<file path="config.mk">
export PLATFORM = asap7
export DESIGN_NAME = button_conditioner_flat
export DESIGN_NICKNAME = d
export VERILOG_FILES = /design/src/rtl/button_conditioner_pkg.sv /design/src/rtl/button_conditioner_if.sv /design/src/rtl/button_conditioner_channel.sv /design/src/rtl/button_conditioner.sv /design/src/flat_wrapper.sv
export SDC_FILE = /design/constraint.sdc
export NUM_CORES = 1
export LEC_CHECK = 0
export BUFFER_PORTS_ARGS = -buffer_cell BUFx2_ASAP7_75t_R
export CORE_UTILIZATION = 45
export CORNER = TC
export DETAILED_ROUTE_END_ITERATION = 16
export PLACE_DENSITY = 0.68
export SYNTH_ARGS = -nofsm -noshare
export SYNTH_HDL_FRONTEND = slang
export SYNTH_SLANG_ARGS = --single-unit
</file>
<file path="constraint.sdc">
# times in ps, capacitances in fF
create_clock -name clk -period 290 [get_ports clk]
set_clock_uncertainty 10 [all_clocks]
set_input_delay 0 -clock clk [delete_from_list [all_inputs] [get_ports clk]]
set_output_delay 0 -clock clk [all_outputs]
set_load 0.5 [all_outputs]
</file>
<file path="src/rtl/button_conditioner_pkg.sv">
// Shared definitions for the push-button conditioner: FSM encoding and
// default timing for a 50 MHz clock.
package button_conditioner_pkg;

    typedef enum logic [1:0] {
        IDLE   = 2'd0,
        HOLD   = 2'd1,
        REPEAT = 2'd2
    } btn_state_t;

    localparam int DEF_DEBOUNCE_CYCLES = 500000;
    localparam int DEF_REPEAT_DELAY    = 25000000;
    localparam int DEF_REPEAT_PERIOD   = 5000000;
    localparam int DEF_CNT_W           = 25;

    localparam int NUM_BTN = 2;

endpackage

</file>
<file path="src/rtl/button_conditioner_if.sv">
// Raw button inputs and conditioned step pulses as one bundle.
interface button_conditioner_if;
    logic plus_raw;
    logic minus_raw;
    logic plus;
    logic minus;

    modport master (output plus_raw, output minus_raw, input plus, input minus);
    modport slave  (input plus_raw, input minus_raw, output plus, output minus);
endinterface

</file>
<file path="src/rtl/button_conditioner_channel.sv">
// One button: 2-flop synchronizer, debouncer, and press/auto-repeat FSM
// producing a registered single-cycle pulse.
module button_channel
    import button_conditioner_pkg::*;
#(
    parameter int DEBOUNCE_CYCLES = DEF_DEBOUNCE_CYCLES,
    parameter int REPEAT_DELAY    = DEF_REPEAT_DELAY,
    parameter int REPEAT_PERIOD   = DEF_REPEAT_PERIOD,
    parameter int CNT_W           = DEF_CNT_W
) (
    input  logic clk,
    input  logic rst,
    input  logic raw,
    output logic pulse
);

    localparam logic [CNT_W-1:0] DB_LAST  = CNT_W'(DEBOUNCE_CYCLES - 1);
    localparam logic [CNT_W-1:0] DLY_LAST = CNT_W'(REPEAT_DELAY - 1);
    localparam logic [CNT_W-1:0] PER_LAST = CNT_W'(REPEAT_PERIOD - 1);

    // sync[0] is the metastability catcher; only sync[1] feeds logic
    logic [1:0]       sync;
    logic             s2;
    logic             level;
    logic [CNT_W-1:0] dcnt;

    btn_state_t       state, state_n;
    logic [CNT_W-1:0] tcnt, tcnt_n;
    logic             p, p_n;

    assign s2 = sync[1];

    always_ff @(posedge clk) begin
        if (rst) begin
            sync  <= '0;
            level <= 1'b0;
            dcnt  <= '0;
        end else begin
            sync <= {sync[0], raw};
            if (s2 == level) begin
                dcnt <= '0;
            end else if (dcnt == DB_LAST) begin
                level <= s2;
                dcnt  <= '0;
            end else begin
                dcnt <= dcnt + 1'b1;
            end
        end
    end

    always_ff @(posedge clk) begin
        if (rst) begin
            state <= IDLE;
            tcnt  <= '0;
            p     <= 1'b0;
        end else begin
            state <= state_n;
            tcnt  <= tcnt_n;
            p     <= p_n;
        end
    end

    // Release is tested first so a coincident timer expiry emits nothing
    always_comb begin
        state_n = state;
        tcnt_n  = tcnt;
        p_n     = 1'b0;
        case (state)
            IDLE: begin
                if (level) begin
                    state_n = HOLD;
                    tcnt_n  = '0;
                    p_n     = 1'b1;
                end
            end
            HOLD: begin
                if (!level) begin
                    state_n = IDLE;
                end else if (tcnt == DLY_LAST) begin
                    state_n = REPEAT;
                    tcnt_n  = '0;
                    p_n     = 1'b1;
                end else begin
                    tcnt_n = tcnt + 1'b1;
                end
            end
            REPEAT: begin
                if (!level) begin
                    state_n = IDLE;
                end else if (tcnt == PER_LAST) begin
                    tcnt_n = '0;
                    p_n    = 1'b1;
                end else begin
                    tcnt_n = tcnt + 1'b1;
                end
            end
            default: begin
                state_n = IDLE;
                tcnt_n  = '0;
            end
        endcase
    end

    assign pulse = p;

endmodule

</file>
<file path="src/rtl/button_conditioner.sv">
// Conditions the plus/minus push-buttons into clean step pulses for the
// up/down counter; coincident pulses cancel.
module button_conditioner
    import button_conditioner_pkg::*;
#(
    parameter int DEBOUNCE_CYCLES = DEF_DEBOUNCE_CYCLES,
    parameter int REPEAT_DELAY    = DEF_REPEAT_DELAY,
    parameter int REPEAT_PERIOD   = DEF_REPEAT_PERIOD,
    parameter int CNT_W           = DEF_CNT_W
) (
    input  logic                  clk,
    input  logic                  rst,
    button_conditioner_if.slave   bus
);

    // Index 0 is plus, index 1 is minus
    logic [NUM_BTN-1:0] raw;
    logic [NUM_BTN-1:0] p;

    assign raw = {bus.minus_raw, bus.plus_raw};

    for (genvar i = 0; i < NUM_BTN; i++) begin : g_ch
        button_channel #(
            .DEBOUNCE_CYCLES (DEBOUNCE_CYCLES),
            .REPEAT_DELAY    (REPEAT_DELAY),
            .REPEAT_PERIOD   (REPEAT_PERIOD),
            .CNT_W           (CNT_W)
        ) u_ch (
            .clk   (clk),
            .rst   (rst),
            .raw   (raw[i]),
            .pulse (p[i])
        );
    end

    assign bus.plus  = p[0] & ~p[1];
    assign bus.minus = p[1] & ~p[0];

endmodule

</file>
<file path="src/flat_wrapper.sv">
// flat-port wrapper written by rule: the top's interface ports become plain ports
module button_conditioner_flat import button_conditioner_pkg::*;
#(
    parameter int DEBOUNCE_CYCLES = DEF_DEBOUNCE_CYCLES,
    parameter int REPEAT_DELAY    = DEF_REPEAT_DELAY,
    parameter int REPEAT_PERIOD   = DEF_REPEAT_PERIOD,
    parameter int CNT_W           = DEF_CNT_W
)
  (clk, rst, bus_plus_raw, bus_minus_raw, bus_plus, bus_minus);
  button_conditioner_if bus_i ();
  input  logic clk;
  input  logic rst;
  input wire logic [$bits(bus_i.plus_raw)-1:0] bus_plus_raw;
  input wire logic [$bits(bus_i.minus_raw)-1:0] bus_minus_raw;
  output wire logic [$bits(bus_i.plus)-1:0] bus_plus;
  output wire logic [$bits(bus_i.minus)-1:0] bus_minus;
  assign bus_i.plus_raw = bus_plus_raw;
  assign bus_i.minus_raw = bus_minus_raw;
  assign bus_plus = bus_i.plus;
  assign bus_minus = bus_i.minus;
  button_conditioner #(.DEBOUNCE_CYCLES(DEBOUNCE_CYCLES), .REPEAT_DELAY(REPEAT_DELAY), .REPEAT_PERIOD(REPEAT_PERIOD), .CNT_W(CNT_W)) u_core (.clk(clk), .rst(rst), .bus(bus_i));
endmodule
</file>
Word level (Yosys, flattened, before mapping)
Cells that the tools add are included.
- register bits after elaboration: 112
- output and inout port bits: 2
- logic and storage cells: 88
- add/subtract/negate cells: 4
- eq/ne operators: 22
- multiplexer cells: 34
- bitwise operators: 6
- reduce and logical (&&, ||, !) cells: 10
- operator list (operator ; number):
    25-bit two-way mux ; 10
    25-bit one-hot mux with 3 select lines ; 2
    25-bit by 1-bit adder with 25-bit output, second input constant ; 4
    25-bit by 19-bit == test with 1-bit output, second input constant ; 2
    25-bit by 23-bit == test with 1-bit output, second input constant ; 2
    25-bit == test, second input constant ; 2
    2-bit two-way mux ; 8
    2-bit inequality test, second input constant ; 8
    2-bit one-hot mux with 3 select lines ; 2
    3-bit AND reduction ; 4
    1-bit two-way mux ; 10
    3-bit inequality test, second input constant ; 2
    1-bit one-hot mux with 3 select lines ; 2
    3-bit OR reduction ; 2
    2-bit by 1-bit == test with 1-bit output, second input constant ; 2
    2-bit == test, second input constant ; 2
    2-bit logical NOT ; 2
    1-bit inverter ; 4
    2-bit AND reduction ; 2
    1-bit AND ; 2
    1-bit == test ; 2

Logic depth before layout (Yosys ltp)
Gate-level depths: netlist of the first run.
- depth in word-level cells: 4
- mapped depth: 7
- depth with buffers taken out: 5

Modules after synthesis
From an unflattened synthesis of the first run, not the netlist that was laid out.
- cells, all modules: 559
- area, all modules: 77.434 um^2
- modules (own cells, without submodules) (module ; times used ; cells an instance ; area an instance (um^2) ; seq. area each (um^2)):
    button_channel at u_core.g_ch[0].u_ch ; 1 ; 280 ; 39.249 ; 16.330
    button_channel at u_core.g_ch[1].u_ch ; 1 ; 276 ; 37.893 ; 16.330
    button_conditioner ; 1 ; 3 ; 0.292 ; 0.000

Worst setup path after synthesis of the first run
Ideal clock, no wire load.
- kind: flip-flop to flip-flop
- start: reg u_core.g_ch[1].u_ch.dcnt[0]
- end: reg u_core.g_ch[1].u_ch.dcnt[17]
- data arrival time: 308.0 ps
- data required time: 265.1 ps
- path slack: -42.9 ps
- stages on the path, launching flop included: 7
- buffers on the path: 1
- period minus slack after synthesis: 332.9 ps
- cells stage by stage: DFFHQNx1 OR4x2 OR5x1 BUFx6f OR5x1 XOR2x2 AND2x4
- cells in the longest elaborated chain, start to end: 2
- elaborated cells between the ends (all ways): 3
- classes of those cells: add/sub: 1; eq/ne: 1; reduce/logical: 1
- ends and longest elaborated chain (item ; RTL line ; source):
    from (decl) ; button_conditioner_channel.sv:25 ; logic [CNT_W-1:0] dcnt;
    from (signal assigned) ; button_conditioner_channel.sv:46 ; dcnt <= dcnt + 1'b1;
    parallel branches: the longest is 2 deep, another holds 25-bit by 1-bit adder with 25-bit output ; - ;
Parallel ways; which one is timed is not known.
A chain may end at the register's enable or synchronous reset.

Final worst setup path of the first run
- start: reg u_core.g_ch[1].u_ch.dcnt[2]
- end: reg u_core.g_ch[1].u_ch.dcnt[17]
The elaborated chain is that of the path after synthesis.

==> results of run 1 <==
==> path summary, 6_finish.rpt <==
kind | from | to | slack, ps | cells past startpoint
worst max-delay path | u_core.g_ch[1].u_ch.dcnt[2] | u_core.g_ch[1].u_ch.dcnt[17] | -18 | 5
worst min-delay path | bus_plus_raw | u_core.g_ch[0].u_ch.sync[0] | 5 | 6
worst max register to register | u_core.g_ch[1].u_ch.dcnt[2] | u_core.g_ch[1].u_ch.dcnt[17] | -18 | 5
worst min register to register | u_core.g_ch[0].u_ch.sync[0] | u_core.g_ch[0].u_ch.sync[1] | 35 | 1
==> power groups by stage <==
stage | combinational, mW | clock [mW] | sequential, mW
floorplan | 0.00872 | 0 | 0.475
global placement | 0.0108 | 0 | 0.475
detailed placement | 0.0108 | 0 | 0.475
CTS | 0.0147 | 0.306 | 0.455
global route | 0.0167 | 0.318 | 0.454
finish | 0.0159 | 0.302 | 0.454
==> cells in the final DEF (no fill, tap or decap), drive strengths merged <==
| cell | synthesis | layout |
|---|---|---|
| OR4 | 42 | 42 |
| AND5 | 6 | 6 |
| OAI21 | 23 | 23 |
| AO21 | 2 | 2 |
| DFFHQN | 112 | 112 |
| AOI211 | 1 | 1 |
| AND3 | 64 | 64 |
| OA21 | 18 | 24 |
| AOI21 | 2 | 2 |
| XNOR2 | 11 | 11 |
| AND2 | 19 | 19 |
| NAND2 | 35 | 35 |
| OA211 | 30 | 30 |
| OR3 | 43 | 43 |
| AND4 | 12 | 12 |
| BUF | 29 | 154 |
| XOR2 | 34 | 34 |
| NOR3 | 6 | 6 |
| INV | 26 | 28 |
| OR5 | 16 | 16 |
| CKINVDC | 0 | 1 |
| OA31 | 1 | 2 |
| NOR2 | 12 | 12 |
| OR2 | 22 | 22 |
==> critical path, delay by kind of cell, from the launching register on <==
family	cells	cell delay [ps]
xor+xnor	1	40
flops	1	60
simple gates	4	187
==> routing by layer <==
layer	track usage [%]	wire [microns]
M2	17.08	569
M5	1.400	17
M7	0	0
M3	16.19	738
M4	2.122	87
M6	0	0
==> per-stage QoR <==
stage	cell area, sq um	setup TNS (ps)	utilization [%]	power (mW)	cells
floorplan	78.85	-627.5	-	0.4840	566
global placement	88.72	-882.3	52.17	0.4859	743
detailed placement	88.72	-1086	52.17	0.4859	743
CTS	94.13	-286.3	55.35	0.7747	790
global route	95.25	-563.0	56.01	0.7894	797
finish	95.25	-250.9	56.01	0.7723	797
==> registers in the layout, indices dropped and copies added (netlist names) <==
register	flops
u_core.g_ch.u_ch.sync	4
u_core.g_ch.u_ch.dcnt	50
u_core.g_ch.u_ch.state	4
u_core.g_ch.u_ch.pulse	2
u_core.g_ch.u_ch.tcnt	50
u_core.g_ch.u_ch.level	2
==> repair_timing <==
action                                  in CTS  in global routing
hold buffers                                13                  1
gates cloned                                 7                  2
pin swaps                                   36                 20
endpoints found under the setup margin      67                 86
setup buffers                               12                  4
endpoints found under the hold margin       35                  1
gates resized for setup                      7                  6
==> layout make-up <==
class | instances | area (sq um)
tap | 96 | 2.799
multi-input combinational | 406 | 43.67
clock inverter | 3 | 0.4957
inverter | 26 | 1.137
fill | 877 | 74.81
timing repair buffer | 141 | 12.47
clock buffer | 13 | 2.027
sequential | 112 | 32.66
==> logic make-up (layout without fill, tap and decap cells) <==
kind of cell / after synthesis / count (layout) / share of synthesized area, %
flops: 112 / 112 / 41.71
simple gates: 277 / 277 / 33.49
compound gates: 77 / 84 / 11.26
xor+xnor: 45 / 45 / 9.216
buf+inv: 55 / 183 / 4.319
==> impl_metrics.prom, run 1 <==
# TYPE chip_impl_metric gauge
chip_impl_info{name="status",value="finished with violations"} 1
chip_impl_info{name="failed_checks",value="negative setup slack"} 1
chip_impl_metric{name="worst-endpoint-arrival",unit="ps"} 356
chip_impl_info{name="yosysMostFrequentCell",value="DFFHQNx1_ASAP7_75t_R"} 1
chip_impl_metric{name="layout.nets",unit=""} 700
chip_impl_metric{name="ir_drop",unit="mV"} 2.799
chip_impl_info{name="crit_path_end_kind",value="flip-flop"} 1
chip_impl_info{name="holdCritPathClass",value="input port to flip-flop"} 1
chip_impl_metric{name="synth-async-reset-ratio",unit="%"} 0
chip_impl_metric{name="grt_overflow",unit=""} 0
chip_impl_metric{name="largest_net_degree_at_the_start_of_global_routing",unit=""} 32
chip_impl_metric{name="power_frac_seq",unit="%"} 58.8
chip_impl_info{name="synth_top_cell_by_area",value="DFFHQNx1_ASAP7_75t_R"} 1
chip_impl_metric{name="p_switching",unit="mW"} 0.1676
chip_impl_metric{name="port_buffers",unit=""} 5
chip_impl_metric{name="via_count_of_the_routed_design",unit=""} 5593
chip_impl_metric{name="comb_pwr_share",unit="%"} 2.1
chip_impl_metric{name="clock_tree.htree_level_count",unit=""} 3
chip_impl_metric{name="power_leakage",unit="nW"} 103.9
chip_impl_metric{name="core_area",unit="sq um"} 170.1
chip_impl_info{name="cp_common_cell",value="OR5x1_ASAP7_75t_R"} 1
chip_impl_metric{name="final.min_clock_period",unit="ps"} 307.7
chip_impl_metric{name="cts_buffer_depth",unit=""} 2
chip_impl_metric{name="maxClockFrequency",unit="GHz"} 3.250
chip_impl_metric{name="timing.max_slew.rel_slack",unit="%"} 78.82
chip_impl_metric{name="wire_length_reported_by_the_detailed_router",unit="mm"} 1.413
chip_impl_metric{name="gr-usage-all-layers",unit="%"} 7.629
chip_impl_info{name="netlist_top_cells_area",value="DFFHQNx1_ASAP7_75t_R, XOR2x2_ASAP7_75t_R, AND3x1_ASAP7_75t_R"} 1
chip_impl_metric{name="antenna-diode-count",unit=""} 0
chip_impl_metric{name="via_per_inst",unit=""} 7.018
chip_impl_metric{name="wire_per_inst",unit="microns"} 1.773
chip_impl_metric{name="synthesis.yosys.warnings",unit=""} 1
chip_impl_metric{name="tritoncts.num_buffers",unit=""} 9
chip_impl_metric{name="setup_viol",unit=""} 41
chip_impl_metric{name="clk-insertion-delay-late",unit="ps"} 69
chip_impl_metric{name="num_rows",unit=""} 48
chip_impl_metric{name="area_growth",unit="%"} 21.63
chip_impl_metric{name="drv_cap",unit=""} 0
chip_impl_metric{name="layout_setup_ws",unit="ps"} -17.69
chip_impl_info{name="leading_register_cell_type_out_of_synthesis",value="DFFHQNx1_ASAP7_75t_R"} 1
chip_impl_metric{name="cellPowerDensity",unit="mW/mm^2"} 8108
chip_impl_info{name="tritoncts",value="done"} 1
chip_impl_metric{name="pwr-share-clk",unit="%"} 39.1
chip_impl_metric{name="pre_cts_slack",unit="ps"} -51.20
chip_impl_metric{name="fin_crit_sh",unit="%"} 106.1
chip_impl_info{name="grt_setup_unrepaired",value="true"} 1
chip_impl_metric{name="clock_pin_slew_reported_for_the_worst_setup_and_hold_paths_after_clock_tree_synthesis",unit="ps"} 32
chip_impl_info{name="timing.critical_path.from_type",value="flip-flop"} 1
chip_impl_metric{name="drt_pass1_iterations",unit=""} 3
chip_impl_metric{name="synth-seq-area-share",unit="%"} 41.71
chip_impl_metric{name="final-max-slew-violation-count",unit=""} 0
chip_impl_info{name="cts_root_buffer",value="BUFx4_ASAP7_75t_R"} 1
chip_impl_metric{name="cts_sinks",unit=""} 112
chip_impl_metric{name="cell_internal_pwr",unit="mW"} 0.6046
chip_impl_metric{name="cp_slowest_stage_delay",unit="ps"} 64
chip_impl_metric{name="detailedRoute.firstIterationViolations",unit=""} 137
chip_impl_metric{name="post-synth-top-area-fraction",unit="%"} 41.71
chip_impl_metric{name="global_route_wire_length_before_repair",unit="mm"} 2.355
chip_impl_metric{name="netlist_area_before_placement",unit="sq um"} 78.31
chip_impl_metric{name="start_util",unit="%"} 46.05
chip_impl_metric{name="layout-drive-gt1-share",unit="%"} 44.51
chip_impl_metric{name="die-width",unit="microns"} 15.19
chip_impl_metric{name="gp_routability_congestion",unit=""} 0.5307
chip_impl_metric{name="crit_path_required_time",unit="ps"} 338
chip_impl_info{name="path_cells",value="OR4x2 -> OR5x1 -> OR5x1 -> XOR2x2 -> AND2x4"} 1
chip_impl_metric{name="worst_pin_slew",unit="ps"} 67.77
chip_impl_metric{name="synth_nets",unit=""} 570
chip_impl_metric{name="switching_share",unit="%"} 21.71
chip_impl_metric{name="die_height",unit="microns"} 15.19
chip_impl_info{name="cp_slowest_cell",value="OR5x1_ASAP7_75t_R"} 1
chip_impl_metric{name="design.die.area",unit="sq um"} 230.8
chip_impl_metric{name="synth_cells",unit=""} 566
chip_impl_metric{name="ant_nets_after_route",unit=""} 0
chip_impl_metric{name="design.portCount",unit=""} 6
chip_impl_metric{name="critical_path_peak_fanout",unit=""} 6
chip_impl_metric{name="hold_ws",unit="ps"} 4.756
chip_impl_metric{name="ys_ff_latch",unit=""} 112
chip_impl_metric{name="dp_hpwl",unit="microns"} 924.8
chip_impl_metric{name="synth_cell_types",unit=""} 28
chip_impl_metric{name="mean_syn_cell_area",unit="sq um"} 0.1384
chip_impl_info{name="critical_path_class",value="flip-flop to flip-flop"} 1
chip_impl_metric{name="hold_violations",unit=""} 0
chip_impl_info{name="synth.cells.most_frequent",value="DFFHQNx1_ASAP7_75t_R, AND3x1_ASAP7_75t_R, OR3x1_ASAP7_75t_R"} 1
chip_impl_metric{name="drt_drc_violations_left",unit=""} 0
chip_impl_metric{name="first_global_vias",unit=""} 5361
Power figures use the tool's default switching activity.
==> inputs of run 2 (changes only) <==
CELL_PAD_IN_SITES_DETAIL_PLACEMENT = 0   (was unset)
CELL_PAD_IN_SITES_GLOBAL_PLACEMENT = 1   (was unset)
PLACE_DENSITY = 0.79   (was 0.68)
clock period = 270 ps   (was 290 ps; I/O delays follow)
==> run 2 against run 1 <==
- the flow still finishes with violations (negative setup slack)
- count of clock-buffer cells in the layout shrank 2
- sequential share of layout area fell by 1.2 points
- largest power group unchanged
- fmax is 0.85% lower
- critical endpoint is now u_core.g_ch[1].u_ch.tcnt[11]
- hold slack better by 3.5 ps
==> impl_metrics.prom, run 2 (same netlist as run 1, synthesis figures left out) <==
# TYPE chip_impl_metric gauge
chip_impl_metric{name="hold_ws",unit="ps"} 8.299
chip_impl_metric{name="crit_cells",unit=""} 6
chip_impl_metric{name="maxClockFrequency",unit="GHz"} 3.222
chip_impl_metric{name="ir_drop",unit="mV"} 2.720
chip_impl_info{name="crit_family",value="simple AND/OR/NAND/NOR gates"} 1
chip_impl_metric{name="total_of_fill_cells_in_the_finished_design",unit=""} 840
chip_impl_metric{name="critical_path_peak_fanout",unit=""} 5
chip_impl_info{name="timing.rr.start",value="u_core.g_ch[1].u_ch.tcnt[4]"} 1
chip_impl_metric{name="wire_per_inst",unit="microns"} 1.715
chip_impl_metric{name="start_util",unit="%"} 46.05
chip_impl_metric{name="core_area",unit="sq um"} 170.1
chip_impl_metric{name="clock_tree.htree_level_count",unit=""} 3
chip_impl_metric{name="die_height",unit="microns"} 15.19
chip_impl_metric{name="tritoncts.num_buffers",unit=""} 9
chip_impl_metric{name="dp_hpwl",unit="microns"} 963.1
chip_impl_metric{name="timing.max_slew.rel_slack",unit="%"} 79.54
chip_impl_metric{name="hold_depth",unit=""} 5
chip_impl_metric{name="p_switching",unit="mW"} 0.1877
chip_impl_info{name="tritoncts",value="done"} 1
chip_impl_metric{name="design.die.area",unit="sq um"} 230.8
chip_impl_metric{name="drv_cap",unit=""} 0
chip_impl_info{name="critical_path_class",value="flip-flop to flip-flop"} 1
chip_impl_metric{name="detailedRoute.firstIterationViolations",unit=""} 93
chip_impl_metric{name="layoutNonFillerInstCount",unit=""} 838
chip_impl_metric{name="layout.nets",unit=""} 741
chip_impl_metric{name="cp_slowest_stage_delay",unit="ps"} 62
chip_impl_metric{name="ant_nets_after_route",unit=""} 0
chip_impl_metric{name="cell_internal_pwr",unit="mW"} 0.5925
chip_impl_metric{name="placed_cells",unit=""} 775
chip_impl_metric{name="pwr-share-clk",unit="%"} 35.1
chip_impl_metric{name="die-width",unit="microns"} 15.19
chip_impl_metric{name="cts_buffer_depth",unit=""} 2
chip_impl_metric{name="antenna-diode-count",unit=""} 0
chip_impl_metric{name="via_per_inst",unit=""} 6.877
chip_impl_metric{name="drt_pass1_iterations",unit=""} 5
chip_impl_metric{name="cellPowerDensity",unit="mW/mm^2"} 7912
chip_impl_info{name="mostFrequentLayoutCells",value="BUFx3_ASAP7_75t_R, DFFHQNx1_ASAP7_75t_R, AND3x1_ASAP7_75t_R"} 1
chip_impl_info{name="whs_endpoint",value="u_core.g_ch[0].u_ch.sync[1]"} 1
chip_impl_info{name="status",value="finished with violations"} 1
chip_impl_metric{name="fin_crit_sh",unit="%"} 114.9
chip_impl_metric{name="power_frac_seq",unit="%"} 62.5
chip_impl_metric{name="final-max-slew-violation-count",unit=""} 0
chip_impl_metric{name="drt_drc_violations_left",unit=""} 0
chip_impl_metric{name="power_leakage",unit="nW"} 112.6
chip_impl_info{name="layout.cells.most_common",value="BUFx3_ASAP7_75t_R"} 1
chip_impl_metric{name="largest_net_degree_at_the_start_of_global_routing",unit=""} 32
chip_impl_metric{name="worst_r2r_path_cells",unit=""} 6
chip_impl_metric{name="num_rows",unit=""} 48
chip_impl_metric{name="layout-drive-gt1-share",unit="%"} 47.71
chip_impl_metric{name="layout_setup_ws",unit="ps"} -40.34
chip_impl_info{name="crit-reg2reg-capture",value="u_core.g_ch[1].u_ch.tcnt[11]"} 1
chip_impl_metric{name="first_global_vias",unit=""} 5496
chip_impl_info{name="failed_checks",value="negative setup slack"} 1
chip_impl_info{name="holdCritPathClass",value="input port to flip-flop"} 1
chip_impl_metric{name="worstPathBufferInverterCount",unit=""} 1
chip_impl_metric{name="worst-endpoint-arrival",unit="ps"} 362
chip_impl_metric{name="crit_path_required_time",unit="ps"} 322
chip_impl_metric{name="switching_share",unit="%"} 24.06
chip_impl_metric{name="setup_viol",unit=""} 92
chip_impl_info{name="cp_slowest_cell",value="OR5x1_ASAP7_75t_R"} 1
chip_impl_metric{name="gr-usage-all-layers",unit="%"} 7.846
chip_impl_metric{name="wire_length_reported_by_the_detailed_router",unit="mm"} 1.437
chip_impl_metric{name="pre_cts_slack",unit="ps"} -48.29
chip_impl_metric{name="global_route_wire_length_before_repair",unit="mm"} 2.431
chip_impl_info{name="cts_root_buffer",value="BUFx4_ASAP7_75t_R"} 1
chip_impl_metric{name="design.portCount",unit=""} 6
chip_impl_metric{name="clk-insertion-delay-late",unit="ps"} 69
chip_impl_info{name="hp-start",value="rst"} 1
chip_impl_metric{name="hold_violations",unit=""} 0
chip_impl_metric{name="grt_overflow",unit=""} 0
chip_impl_metric{name="comb_pwr_share",unit="%"} 2.4
chip_impl_metric{name="cts_sinks",unit=""} 112
chip_impl_info{name="largestRegisters",value="u_core.g_ch.u_ch.dcnt: 50 flops, u_core.g_ch.u_ch.tcnt: 50 flops"} 1
chip_impl_metric{name="final.min_clock_period",unit="ps"} 310.3
chip_impl_metric{name="worst_pin_slew",unit="ps"} 65.48
chip_impl_info{name="grt_setup_unrepaired",value="true"} 1
chip_impl_metric{name="via_count_of_the_routed_design",unit=""} 5763
chip_impl_metric{name="port_buffers",unit=""} 5
chip_impl_info{name="timing.critical_path.from_type",value="flip-flop"} 1
chip_impl_info{name="crit_path_end_kind",value="flip-flop"} 1
chip_impl_metric{name="clock_pin_slew_reported_for_the_worst_setup_and_hold_paths_after_clock_tree_synthesis",unit="ps"} 35
chip_impl_metric{name="area_growth",unit="%"} 25.94
chip_impl_metric{name="gp_routability_congestion",unit=""} 0.5416
chip_impl_metric{name="worst-r2r-setup-slack",unit="ps"} -40
chip_impl_info{name="path_cells",value="OR4x1 -> OR5x1 -> BUFx3 -> OR3x1 -> XOR2x2 -> OA211x2"} 1
[run 2: power by group through the flow]
stage | sequential [mW] | combinational, mW | clock (mW)
6_report | 0.488 | 0.0187 | 0.274
2_1_floorplan | 0.510 | 0.00949 | 0
5_1_grt | 0.488 | 0.0196 | 0.290
4_1_cts | 0.488 | 0.0172 | 0.278
3_3_place_gp | 0.510 | 0.0127 | 0
3_5_place_dp | 0.510 | 0.0128 | 0
[run 2: how the worst max path moves through the flow]
stage | startpoint | endpoint | slack [ps]
after floorplan | u_core.g_ch[0].u_ch.dcnt[0] | u_core.g_ch[0].u_ch.dcnt[19] | -56
after global placement | u_core.g_ch[0].u_ch.dcnt[3] | u_core.g_ch[0].u_ch.dcnt[17] | -44
after detailed placement | u_core.g_ch[0].u_ch.dcnt[3] | u_core.g_ch[0].u_ch.dcnt[17] | -48
after CTS | u_core.g_ch[0].u_ch.dcnt[4] | u_core.g_ch[0].u_ch.dcnt[17] | -44
after global routing | u_core.g_ch[0].u_ch.dcnt[4] | u_core.g_ch[0].u_ch.dcnt[17] | -47
final | u_core.g_ch[1].u_ch.tcnt[4] | u_core.g_ch[1].u_ch.tcnt[11] | -40
[run 2: area by class of cell]
type	count	area, sq um	share of cell area, %
clock inverter	5	0.5686	0.5766
clock buffer	11	1.239	1.257
inverter	26	1.152	1.168
timing repair buffer	182	16.34	16.57
multi-input combinational	406	43.86	44.47
tap	96	2.799	2.839
sequential	112	32.66	33.12
[run 2: routing by layer]
metal	vias to the layer above	global-route usage (%)	wire (microns)
M2	3114	17.47	578
M3	234	16.90	751
M7	-	0	0
M5	0	1.634	19
M1	2396	-	-
M6	0	0	0
M4	19	1.777	87
[run 2: worst register-to-register path, stage delays in order, from the launching register on]
cell and delay (ps):
DFFHQNx1_ASAP7_75t_R 59, OR4x1_ASAP7_75t_R 51, OR5x1_ASAP7_75t_R 62, BUFx3_ASAP7_75t_R 30, OR3x1_ASAP7_75t_R 31, XOR2x2_ASAP7_75t_R 34, OA211x2_ASAP7_75t_R 25
[run 2: repair_timing]
action                     4_1_cts  5_1_grt
pin swaps                       50       33
setup buffers                   14       12
setup endpoints to repair       94       97
gates resized for setup         10       14
hold endpoints to repair        31        1
gates cloned                     8        0
hold buffers                    13        1
[run 2: metrics by stage]
step,TNS (ps),power (mW),instance area [sq um],utilization (%)
2_1_floorplan,-1742,0.5200,79.08,-
3_3_place_gp,-2151,0.5230,91.64,53.88
3_5_place_dp,-2324,0.5231,91.64,53.88
4_1_cts,-1963,0.7833,96.88,56.97
5_1_grt,-2477,0.7973,98.62,57.99
6_report,-1909,0.7803,98.62,57.99
